$ cat src/rtl/mult_div_unit.sv
// Iterative radix-2 multiply/divide engine with HI/LO registers.
// One iteration per clock; operands are latched on start so the caller may change them.
module mult_div_unit #(
   parameter int WIDTH = 32
) (
   input  logic             clk,
   input  logic             rst_n,
   input  logic             start,
   input  logic [1:0]       op,
   input  logic [WIDTH-1:0] a,
   input  logic [WIDTH-1:0] b,
   input  logic             wr_hi,
   input  logic             wr_lo,
   input  logic [WIDTH-1:0] wr_data,
   output logic             busy,
   output logic             done,
   output logic             div_by_zero,
   output logic [WIDTH-1:0] hi,
   output logic [WIDTH-1:0] lo
);

   localparam int CW = $clog2(WIDTH);

   typedef enum logic [1:0] {IDLE, CALC, FINISH} state_t;

   state_t             state_q, state_d;
   logic [1:0]         op_q, op_d;
   logic [2*WIDTH-1:0] acc_q, acc_d;
   logic [WIDTH-1:0]   opnd_q, opnd_d;
   logic [WIDTH-1:0]   a_org_q, a_org_d;
   logic               sa_q, sa_d, sb_q, sb_d;
   logic               bz_q, bz_d;
   logic [CW-1:0]      cnt_q, cnt_d;
   logic [WIDTH-1:0]   hi_q, hi_d, lo_q, lo_d;
   logic               done_q, done_d, dbz_q, dbz_d;

   // acc holds {partial product, multiplier} for mult and {remainder, quotient} for div.
   logic [WIDTH:0]     mul_sum;
   logic [2*WIDTH-1:0] mul_nxt, div_nxt, prod_neg;
   logic [WIDTH:0]     rem_sh;
   logic [WIDTH-1:0]   rem_sub;
   logic               rem_ge;
   logic               sgn_op, in_sa, in_sb;
   logic [WIDTH-1:0]   mag_a, mag_b;

   always_comb begin
      mul_sum  = {1'b0, acc_q[2*WIDTH-1:WIDTH]} + (acc_q[0] ? {1'b0, opnd_q} : '0);
      mul_nxt  = {mul_sum, acc_q[WIDTH-1:1]};
      rem_sh   = acc_q[2*WIDTH-1:WIDTH-1];
      rem_ge   = rem_sh >= {1'b0, opnd_q};
      rem_sub  = rem_sh[WIDTH-1:0] - opnd_q;
      div_nxt  = rem_ge ? {rem_sub, acc_q[WIDTH-2:0], 1'b1}
                        : {rem_sh[WIDTH-1:0], acc_q[WIDTH-2:0], 1'b0};
      prod_neg = -acc_q;
      sgn_op   = ~op[0];
      in_sa    = sgn_op & a[WIDTH-1];
      in_sb    = sgn_op & b[WIDTH-1];
      mag_a    = in_sa ? -a : a;
      mag_b    = in_sb ? -b : b;
   end

   always_comb begin
      state_d = state_q;
      op_d    = op_q;
      acc_d   = acc_q;
      opnd_d  = opnd_q;
      a_org_d = a_org_q;
      sa_d    = sa_q;
      sb_d    = sb_q;
      bz_d    = bz_q;
      cnt_d   = cnt_q;
      hi_d    = hi_q;
      lo_d    = lo_q;
      done_d  = 1'b0;
      dbz_d   = 1'b0;
      case (state_q)
         IDLE: begin
            if (start) begin
               op_d    = op;
               sa_d    = in_sa;
               sb_d    = in_sb;
               a_org_d = a;
               bz_d    = (b == '0);
               // div keeps the dividend in the low half; mult keeps the multiplier there
               opnd_d  = op[1] ? mag_b : mag_a;
               acc_d   = {{WIDTH{1'b0}}, op[1] ? mag_a : mag_b};
               cnt_d   = '0;
               state_d = CALC;
            end else begin
               if (wr_hi) hi_d = wr_data;
               if (wr_lo) lo_d = wr_data;
            end
         end
         CALC: begin
            acc_d = op_q[1] ? div_nxt : mul_nxt;
            cnt_d = cnt_q + 1'b1;
            if (cnt_q == CW'(WIDTH-1)) state_d = FINISH;
         end
         FINISH: begin
            done_d  = 1'b1;
            state_d = IDLE;
            if (!op_q[1]) begin
               {hi_d, lo_d} = (sa_q ^ sb_q) ? prod_neg : acc_q;
            end else if (bz_q) begin
               lo_d  = '1;
               hi_d  = a_org_q;
               dbz_d = 1'b1;
            end else begin
               lo_d = (sa_q ^ sb_q) ? -acc_q[WIDTH-1:0] : acc_q[WIDTH-1:0];
               hi_d = sa_q ? -acc_q[2*WIDTH-1:WIDTH] : acc_q[2*WIDTH-1:WIDTH];
            end
         end
         default: state_d = IDLE;
      endcase
   end

   always_ff @(posedge clk) begin
      if (!rst_n) begin
         state_q <= IDLE;
         op_q    <= '0;
         acc_q   <= '0;
         opnd_q  <= '0;
         a_org_q <= '0;
         sa_q    <= 1'b0;
         sb_q    <= 1'b0;
         bz_q    <= 1'b0;
         cnt_q   <= '0;
         hi_q    <= '0;
         lo_q    <= '0;
         done_q  <= 1'b0;
         dbz_q   <= 1'b0;
      end else begin
         state_q <= state_d;
         op_q    <= op_d;
         acc_q   <= acc_d;
         opnd_q  <= opnd_d;
         a_org_q <= a_org_d;
         sa_q    <= sa_d;
         sb_q    <= sb_d;
         bz_q    <= bz_d;
         cnt_q   <= cnt_d;
         hi_q    <= hi_d;
         lo_q    <= lo_d;
         done_q  <= done_d;
         dbz_q   <= dbz_d;
      end
   end

   assign busy        = (state_q != IDLE);
   assign done        = done_q;
   assign div_by_zero = dbz_q;
   assign hi          = hi_q;
   assign lo          = lo_q;

endmodule
$ cat config.mk
export PLATFORM = ihp-sg13g2
export DESIGN_NAME = mult_div_unit
export DESIGN_NICKNAME = d
export VERILOG_FILES = /design/src/rtl/mult_div_unit.sv
export SDC_FILE = /design/constraint.sdc
export NUM_CORES = 1
export LEC_CHECK = 0
export ABC_AREA = 1
export BUFFER_PORTS_ARGS = -buffer_cell sg13g2_buf_2
export CAP_MARGIN = 10
export CORE_MARGIN = 17
export CORE_UTILIZATION = 42
export DETAILED_ROUTE_END_ITERATION = 8
export HOLD_SLACK_MARGIN = 0.05
export SYNTH_ARGS = -nofsm -noshare
export SYNTH_HDL_FRONTEND = slang
export SYNTH_SLANG_ARGS = --single-unit
$ cat constraint.sdc
create_clock -name clk -period 3.6 [get_ports clk]
set_input_delay 0.72 -clock clk [delete_from_list [all_inputs] [get_ports clk]]
set_output_delay 0.72 -clock clk [all_outputs]
set_load 0.01 [all_outputs]
After elaboration in Yosys (flattened, before gate mapping) --
Cells that the tools add are included.
Word-level totals: register bits after elaboration 206, input bits 103, output and inout port bits 67, logic and storage cells 74
Cells by class: add/sub/neg operators 8, order comparisons 1, equality and inequality tests 8, muxes and demuxes 29, bitwise logic cells 4, reduce and logical (&&, ||, !) cells 11
Operators by type and width (number):
- two-way mux 32 bit | 15
- two-way mux 64 bit | 4
- negator 32 bit | 4
- case mux 32 bit (2 select lines) | 2
- case mux 64 bit (2 select lines) | 1
- negator 64 bit | 1
- adder 32 x 32 -> 33 bit | 1
- greater-or-equal comparator 33 x 32 -> 1 bit | 1
- zero test 32 bit | 1
- subtractor 32 bit | 1
- != test 2 bit, second input constant | 5
- case mux 5 bit (2 select lines) | 1
- AND reduction 3 bit | 3
- AND reduction 2 bit | 3
- nonzero test 2 bit | 3
- adder 5 x 1 -> 5 bit, second input constant | 1
- == test 5 bit, second input constant | 1
- two-way mux 5 bit | 1
- two-way mux 2 bit | 2
- case mux 2 bit (2 select lines) | 1
- bitwise AND 1 bit | 2
- == test 2 x 1 -> 1 bit, second input constant | 1
- == test 2 bit, second input constant | 1
- zero test 2 bit | 1
- other kinds (3) | 4

Longest topological paths before layout --
Gate-level depths: netlist of run 1.
word-level depth 6, depth in mapped cells 43, gate-level depth less buffers 40

Least setup slack after synthesis of run 1 --
No wires, ideal clock.
path type input port to flip-flop, from in b[1], to reg acc_q[31], library setup time 138 ps, arrival 3459 ps, data required time 3462 ps, setup slack 3 ps, cell stages on the path 34, buffers on the path 0, cell sequence inv_1 > nand3_1 > or2_1 > nor2_1 > inv_1 > nor3_1 > nand2b_1 > or2_1 > nor2_1 > inv_1 > nor3_1 > nand2b_1 > nor3_1 > nand2b_1 > or3_1 > nor2_1 > inv_1 > nor2_1 > nand2b_1 > nor2_1 > nand2b_1 > nor3_1 > nand2b_1 > nor2_1 > nand2b_1 > nor2_1 > inv_1 > nor2_1 > inv_1 > nor2_1 > inv_1 > a21oi_1 > o21ai_1 > a221oi_1
On the way: word-level cells in the longest chain between the ends 5
Ends and longest elaborated chain:
- from (decl) | line 11 | input logic [WIDTH-1:0] b,
- negator 32 bit | line 59 | mag_b = in_sb ? -b : b;
- two-way mux 32 bit | line 59
- two-way mux 32 bit | line 86 | acc_d = {{WIDTH{1'b0}}, op[1] ? mag_a : mag_b};
- two-way mux 64 bit | line 78 | if (start) begin
- case mux 64 bit (2 select lines) | line 76 | case (state_q)
- to (signal assigned) | line 121 | acc_q <= '0;
- to (signal assigned) | line 135 | acc_q <= acc_d;
- to (decl) | line 28 | logic [2*WIDTH-1:0] acc_q, acc_d;
No other way between the ends. The select of a mux whose other input is x is not followed. A chain may end at the register's enable or synchronous reset.

Worst setup path in the final report of run 1 --
from reg acc_q[0], to reg hi_q[24] (netlist: hi[24])
On the way: word-level cells in the longest chain between the ends 4
Ends and longest elaborated chain:
- negator 64 bit | line 54 | prod_neg = -acc_q;
- two-way mux 64 bit | line 103 | {hi_d, lo_d} = (sa_q ^ sb_q) ? prod_neg : acc_q;
- two-way mux 32 bit | line 102 | if (!op_q[1]) begin
- case mux 32 bit (2 select lines) | line 76
- to (signal assigned) | line 142 | hi_q <= hi_d;
- to (decl) | line 34 | logic [WIDTH-1:0] hi_q, hi_d, lo_q, lo_d;
No other way between the ends.

==> results.cfg, run 1 <==
[worst_setup_path]
cp_num_buf_inv = 6
cp_data_arrival_time_ns = 3.78
cp_num_cells = 37
worst_path_max_delay_cell = dfrbpq_2
cp.required_ns = 3.79
crit_path_frequent_cell = nor2_2
endpoint_kind = register
path_delay_family = simple AND/OR/NAND/NOR gates
crit_type = register to register
crit_fanout = 7
start_kind = register
max_stage_delay_ns = 0.20
r2r_cells = 37

[pwr]
p_per_area_nw_per_um2 = 181
irDropWorstVdd_mv = 4.70
finalPower_uw = 6830
p_leak_uw = 2.34

[global_route]
grt_max_degree = 9
antenna_found_initial = 0
grt-busiest-layer = Metal2
grt.overflow.total = 0
grt_pass1_vias = 19000
grt_use_metal3 = 0.211
grt_pass1_wl_um = 139000
grt_use_metal4 = 0.00750
grt_use_metal2 = 0.305
grt_use_total = 0.129

[die]
die_height_um = 306
coreArea_um2 = 72800
num_rows = 71
die_area_um2 = 93400
taps = 0
die_w_um = 306
initial_core_util = 0.426
io_pins = 170

[layout]
insertedDiodeCount = 0
syn_to_final_growth_pct = 21.5
drive_above_1_share = 0.132
fin_nets = 3328

[clock_network]
numCtsBuffers = 31
cts_tree = done
h-tree-depth = 2
path_clk_slew_ns = 0.03
cts_root_buf = buf_8
hold_buffers = 0
cts_num_sinks = 205
cts_buffer_depth = 3
clk_latency_ns = 0.33

[sta]
fin_skew_ns = 0.0248
fmax_mhz = 279
tightest_slew_ns = 0.571
slew_viol_final = 0
drv_fanout = 0
finalHoldViolations = 0
rsz0062_at_grt = yes
setup-tns-final_ns = 0
fin_ws_ns = 0.00950
finalCritPeriodShare = 0.997
whs_ns = 0.293
setup_viol_count_final = 0
max-slew-margin-rel = 0.772
min_period_ns = 3.59

[route]
route.detailed.drc = 0
via_per_inst = 6.34
dr.pass1.iters = 5
antenna_left = 0
num_vias = 20400
first_iter_violations = 1772
wirelength_um = 96600
wl_per_cell_um = 29.9

[yosys]
avgSynthCellArea_um2 = 11.7
yosysWarnings = 1
yosysSeqAreaShare = 0.324
synth.area.top_cells = dfrbpq_1, o21ai_1, a21oi_1
synthCells = 2644
synth_area_um2 = 31000
ys_types = 33
ys_ff_latch = 205
yosysTopAreaCellShare = 0.324
yosys.area.top_type = dfrbpq_1

[placement]
dp_slack_ns = -0.306
io_buffers = 169
gp_congestion = 0.565
dp_hpwl_um = 79600

[outcome]
outcome = complete, no violations

[run]
maxCapViolCount = 0

[min_path]
hp-class = register to register
min_path_cells = 2
-- synth_stat cells --
master      n
nor2_1    287
nand3_1   189
a21oi_1   308
nand2b_1   83
and2_1      3
nand2_2     7
a22oi_1    42
a21o_1     36
inv_1     253
nor4_1     10
a21oi_2     6
nand4_1     8
nor3_2      3
or2_1       2
buf_4       2
xor2_1     29
nand2_1   341
tiehi       1
buf_16      1
buf_2       5
o21ai_1   332
or3_1       1
nor2b_1    66
dfrbpq_1  205
xnor2_1    70
nand3b_1   22
nor3_1     67
a221oi_1   43
nor2_2     12
and3_1      1
buf_1     203
inv_8       1
inv_2       5
-- cell families (layout without fill, tap and decap cells) --
| logic type | Yosys count | count (layout) | synth area share |
|---|---|---|---|
| xor+xnor | 99 | 99 | 0.0464 |
| flops | 205 | 205 | 0.324 |
| compound gates | 767 | 767 | 0.240 |
| simple gates | 1102 | 1102 | 0.292 |
| other cells | 1 | 205 | 0.000234 |
| buf+inv | 470 | 848 | 0.0976 |
-- worst reg2reg max path, delay by kind of cell (launching register included) --
family	cells	stage delay (ns)
buffers and inverters	6	0.41
AO/OA/AOI/OAI	7	0.65
AND/OR/NAND/NOR	24	2.22
flip-flops	1	0.20
-- path summary, 6_finish.rpt --
path,end,slack [ns],start
setup / recovery,hi[24],0.009,acc_q[0]
hold reg to reg,cnt_q[1],0.29,cnt_q[1]
setup reg to reg,hi[24],0.009,acc_q[0]
hold / removal,cnt_q[1],0.29,cnt_q[1]
-- power by group --
| group | switching [uW] | internal (uW) | total, uW |
|---|---|---|---|
| sequential | 94.7 | 3270 | 3360 |
| combinational | 972 | 512 | 1480 |
| clock | 734 | 1250 | 1980 |
-- registers in the layout, summed over array words and instances (netlist names), 2 cells and up --
| signal | count |
|---|---|
| a_org_q | 32 |
| acc_q | 64 |
| cnt_q | 5 |
| hi | 32 |
| lo | 32 |
| opnd_q | 32 |
| state_q | 2 |
-- area by class of cell --
| cell class | count | area (um2) |
|---|---|---|
| fillers | 4532 | 35100 |
| clock buffers | 34 | 1410 |
| repair buffers | 555 | 4720 |
| multi-input cells | 1968 | 18500 |
| inverters | 259 | 1440 |
| tie cells | 205 | 1490 |
| flip-flops and latches | 205 | 10100 |
-- metrics by stage --
step / utilization / instance area [um2] / std cells
finish: 0.517 / 37600 / 3226
global route: 0.517 / 37600 / 3226
CTS: 0.499 / 36300 / 3163
detailed placement: 0.478 / 34800 / 3128
global placement: 0.478 / 34800 / 3128
floorplan: - / 32500 / 2848
-- layout by cell type (no fill, tap or decap), drive strengths merged, types with 83 or more instances in the layout --
cell / synthesis / final
a21oi: 314 / 314
buf: 211 / 589
dfrbpq: 205 / 205
inv: 259 / 259
nand2: 348 / 348
nand2b: 83 / 83
nand3: 189 / 189
nor2: 299 / 299
o21ai: 332 / 332
tiehi: 1 / 205
-- routing by layer --
metal,vias to the layer above,routed length (um)
Metal5,-,321
Metal4,33,7410
Metal3,994,43300
Metal2,9489,45600
Metal1,9925,-
-- timing repair --
action | CTS | global route
gates resized for setup | 9 | 188
setup buffers | 1 | 64
pin swaps | 0 | 61
setup endpoints to repair | 7 | 78
No activity file was read; power rests on OpenSTA's default activity.
==> run 2: changes to the inputs <==
REMOVE_ABC_BUFFERS = 1   (was default)
SKIP_CTS_REPAIR_TIMING = 1   (was default)
SLEW_MARGIN = 20   (was default)
==> run 2 against run 1 <==
  * The flow now finishes with violations (negative setup slack)
  * Die area unchanged
  * Critical endpoint is now acc_q[29]
  * Critical path depth down 3
  * Sequential cell count unchanged
  * First-iteration DRC count down 6.1%
  * Critical path type is now input pin to register
==> results.cfg, run 2 (synthesis gave the netlist of run 1 again) <==
[outcome]
outcome = finished, violations left
violations = negative setup slack

[sta]
min_period_ns = 3.66
finalHoldViolations = 0
rsz0062_at_grt = yes
whs_ns = 0.293
finalCritPeriodShare = 1.02
fin_ws_ns = -0.0575
setup_viol_count_final = 2
slew_viol_final = 0
drv_fanout = 0
tightest_slew_ns = 0.503
max-slew-margin-rel = 0.799
setup-tns-final_ns = -0.0759
fin_skew_ns = 0.0177
fmax_mhz = 273

[pwr]
p_per_area_nw_per_um2 = 180
p_leak_uw = 2.33
irDropWorstVdd_mv = 4.98
finalPower_uw = 6840

[run]
maxCapViolCount = 0

[worst_setup_path]
start_kind = input pin
crit_type = input pin to register
r2r_slack_ns = 0.05
max_stage_delay_ns = 0.19
cp.required_ns = 3.75
crit_fanout = 3
cp_data_arrival_time_ns = 3.81
endpoint_kind = register
worst_path_max_delay_cell = a221oi_1

[global_route]
grt_use_metal3 = 0.196
grt.overflow.total = 0
grt_pass1_wl_um = 136000
grt_use_metal2 = 0.307
grt_use_total = 0.124
grt_use_metal4 = 0.00613
grt-busiest-layer = Metal2
antenna_found_initial = 0
grt_max_degree = 9
grt_pass1_vias = 19300

[layout]
syn_to_final_growth_pct = 22.4
stdcell_area_um2 = 37900
layout_common_cells = buf_1, o21ai_1, nand2_1
fin_nets = 3371
insertedDiodeCount = 0
largest_register_ffs = 64
final_common_cell = buf_1
drive_above_1_share = 0.131
regMostFlops = acc_q
fill_cells = 4477

[clock_network]
path_clk_slew_ns = 0.03
cts_root_buf = buf_8
numCtsBuffers = 31
cts_buffer_depth = 3
cts_num_sinks = 205
cts_tree = done
h-tree-depth = 2
clk_latency_ns = 0.32

[die]
initial_core_util = 0.426
num_rows = 71
die_height_um = 306
die_area_um2 = 93400
taps = 0
io_pins = 170
coreArea_um2 = 72800
die_w_um = 306

[route]
wirelength_um = 93900
wl_per_cell_um = 28.7
route.detailed.drc = 0
num_vias = 20500
first_iter_violations = 1664
antenna_left = 0
dr.pass1.iters = 5
via_per_inst = 6.26

[placement]
dp_slack_ns = -0.494
dpl_cell_area_um2 = 35100
gp_congestion = 0.569
dp_hpwl_um = 76500
io_buffers = 169

[min_path]
hp-class = register to register
==> run 2: cell types whose count changed in the layout (fill, tap and decap cells not counted), sizes merged <==
cell,delta
buf,+43
==> run 2: critical path, delay by kind of cell <==
kind	cells	cell delay, ns
compound gates	1	0.19
simple gates	25	2.38
xor+xnor	1	0.12
buf+inv	7	0.39
==> run 2: layout make-up <==
cell class | count | area (um2) | share of cell area
Clock buffer | 34 | 1410 | 0.0372
Inverter | 259 | 1480 | 0.0391
Multi-Input combinational cell | 1968 | 18500 | 0.488
Sequential cell | 205 | 10100 | 0.265
Tie cell | 205 | 1490 | 0.0392
Timing Repair Buffer | 598 | 5010 | 0.132
==> run 2: power by group <==
group / internal (uW) / switching (uW) / total [uW]
logic: 526 / 958 / 1480
registers: 3270 / 81.5 / 3350
clock network: 1250 / 755 / 2000
total: 5040 / 1790 / 6840
==> run 2: routing by layer <==
metal   routed length, um  share of wire  up-vias
Metal5                 98         0.0010        -
Metal4               7370          0.079       12
Metal3              39900           0.42      961
Metal2              46500           0.50     9500
Metal1                  -              -     9998
==> run 2: path summary, 6_finish.rpt <==
check / startpoint / to / cells after the start
worst min-delay path: a_org_q[13] / a_org_q[13] / 2
worst max register to register: acc_q[1] / hi[10] / 37
worst max-delay path: b[0] / acc_q[29] / 34
worst min register to register: a_org_q[13] / a_org_q[13] / 2
==> run 2: stage by stage <==
stage | util | cells
after floorplan | - | 2637
after global placement | 0.482 | 3162
after detailed placement | 0.482 | 3162
after CTS | 0.502 | 3196
after global routing | 0.521 | 3269
final | 0.521 | 3269
==> run 3: changes to the inputs <==
CORE_ASPECT_RATIO = 1.4   (was default)
PLACE_DENSITY = 0.65   (was default)
==> run 3 against run 2 <==
  * The run still ends with negative setup slack unresolved
  * Via count shrank 3.0%
  * Sequential power is essentially flat
  * Routed wire length decreased by 6.7%
  * Maximum frequency decreased by 0.31%
  * Sequential cell count stayed put
  * Global-route usage shrank 0.76 points
  * Critical path depth down 1
  * Setup slack worse by 0.012 ns
  * Clock skew is 0.012 ns lower
  * Sequential share of layout area hardly changed
  * Cell count decreased by 0.12%
==> results.cfg, run 3 (synthesis gave the netlist of run 1 again) <==
[clock_network]
path_clk_slew_ns = 0.03
cts_tree = done
numCtsBuffers = 31
cts_root_buf = buf_16
cts_buffer_depth = 3
h-tree-depth = 2
cts_num_sinks = 205
clk_latency_ns = 0.26

[pwr]
p_leak_uw = 2.33
p_per_area_nw_per_um2 = 182
irDropWorstVdd_mv = 3.38

[layout]
post-route-util = 0.523
final_common_cell = buf_1
layout_common_cells = buf_1, o21ai_1, nand2_1
fin_nets = 3367
insertedDiodeCount = 0
drive_above_1_share = 0.127
regMostFlops = acc_q
syn_to_final_growth_pct = 22.6
stdcell_area_um2 = 38000
largest_register_ffs = 64

[worst_setup_path]
endpoint_kind = register
cp.required_ns = 3.72
r2r_slack_ns = 0.01
crit_type = input pin to register
reg2reg_to = acc_q[33]
worst_path_max_delay_cell = or3_1
r2r-start = acc_q[31]
start_kind = input pin
path_delay_family = simple AND/OR/NAND/NOR gates
r2r_cells = 45
crit_fanout = 3
max_stage_delay_ns = 0.18
cp_num_cells = 33
cp_data_arrival_time_ns = 3.78
cp_num_buf_inv = 6

[sta]
tightest_slew_ns = 0.473
min_period_ns = 3.67
slew_viol_final = 0
setup_viol_count_final = 5
drv_fanout = 0
finalCritPeriodShare = 1.02
fmax_mhz = 273
max-slew-margin-rel = 0.811
setup-tns-final_ns = -0.244
finalHoldViolations = 0
rsz0062_at_grt = yes
whs_ns = 0.290
fin_ws_ns = -0.0690
fin_skew_ns = 0.00597

[min_path]
hold_start = cnt_q[3]
min_path_cells = 2
min_to = cnt_q[3]
hp-class = register to register

[global_route]
grt_use_total = 0.117
grt_max_degree = 9
grt.overflow.total = 0
antenna_found_initial = 0
grt_pass1_wl_um = 128000
grt_pass1_vias = 18600

[outcome]
outcome = finished, violations left
violations = negative setup slack

[route]
route.metal4.wl_um = 7750
top_layer = Metal5
wl_per_cell_um = 26.8
dr.pass1.iters = 5
wirelength_um = 87600
first_iter_violations = 1503
via_per_inst = 6.08
route.detailed.drc = 0
dr_wl_metal3_um = 37300
num_vias = 19900
antenna_left = 0
wl_metal2_um = 42500

[placement]
io_buffers = 169
dp_hpwl_um = 72100
dpl_cell_area_um2 = 34900
gp_congestion = 0.555

[die]
num_rows = 84
initial_core_util = 0.426
io_pins = 170
coreArea_um2 = 72700
die_w_um = 264
die_area_um2 = 93600
taps = 0
die_height_um = 355

[run]
maxCapViolCount = 0
## run 3: cell types whose count changed in the layout (fill, tap and decap cells not counted), sizes merged
cell  before  now
buf      632  628
## run 3: worst max path at each step
stage,from,endpoint,slack [ns]
6_report,b[0],acc_q[29],-0.07
5_1_grt,b[0],acc_q[29],-0.30
4_1_cts,b[2],acc_q[31],-0.23
3_5_place_dp,b[2],acc_q[31],-0.52
3_3_place_gp,b[2],opnd_q[31],-0.44
2_1_floorplan,start,opnd_q[2],-0.73
## run 3: per-layer routing
metal,GRT usage,vias up
Metal1,-,9991
Metal2,0.279,8927
Metal3,0.184,928
Metal4,0.0148,14
Metal5,0,-
## run 3: power by group
group	internal, uW	total [uW]	switching, uW
combinational	537	1460	924
clock	1350	2080	730
sequential	3270	3350	79.5
## run 3: layout make-up
type,instances,area (um2)
sequential,205,10100
timing repair buffer,594,5030
clock buffer,34,1520
inverter,259,1470
multi-input combinational,1968,18400
fill,4464,34700
tie,205,1490
## run 3: worst reg2reg max path: cells and delay by family (launching register included)
| family | cells | stage delay [ns] |
|---|---|---|
| and+or+nand+nor | 4 | 0.29 |
| DFF | 1 | 0.24 |
| AOI/OAI and AO/OA | 1 | 0.04 |
| xor gates and xnor gates | 1 | 0.11 |
| buffers and inverters | 39 | 2.76 |
## run 3: metrics by stage
stage	instances	worst slack [ns]	power, uW
after floorplan	2637	-0.727	4200
after global placement	3139	-0.441	4680
after detailed placement	3139	-0.521	4710
after CTS	3173	-0.233	6780
after global routing	3265	-0.299	7140
final	3265	-0.0690	6900
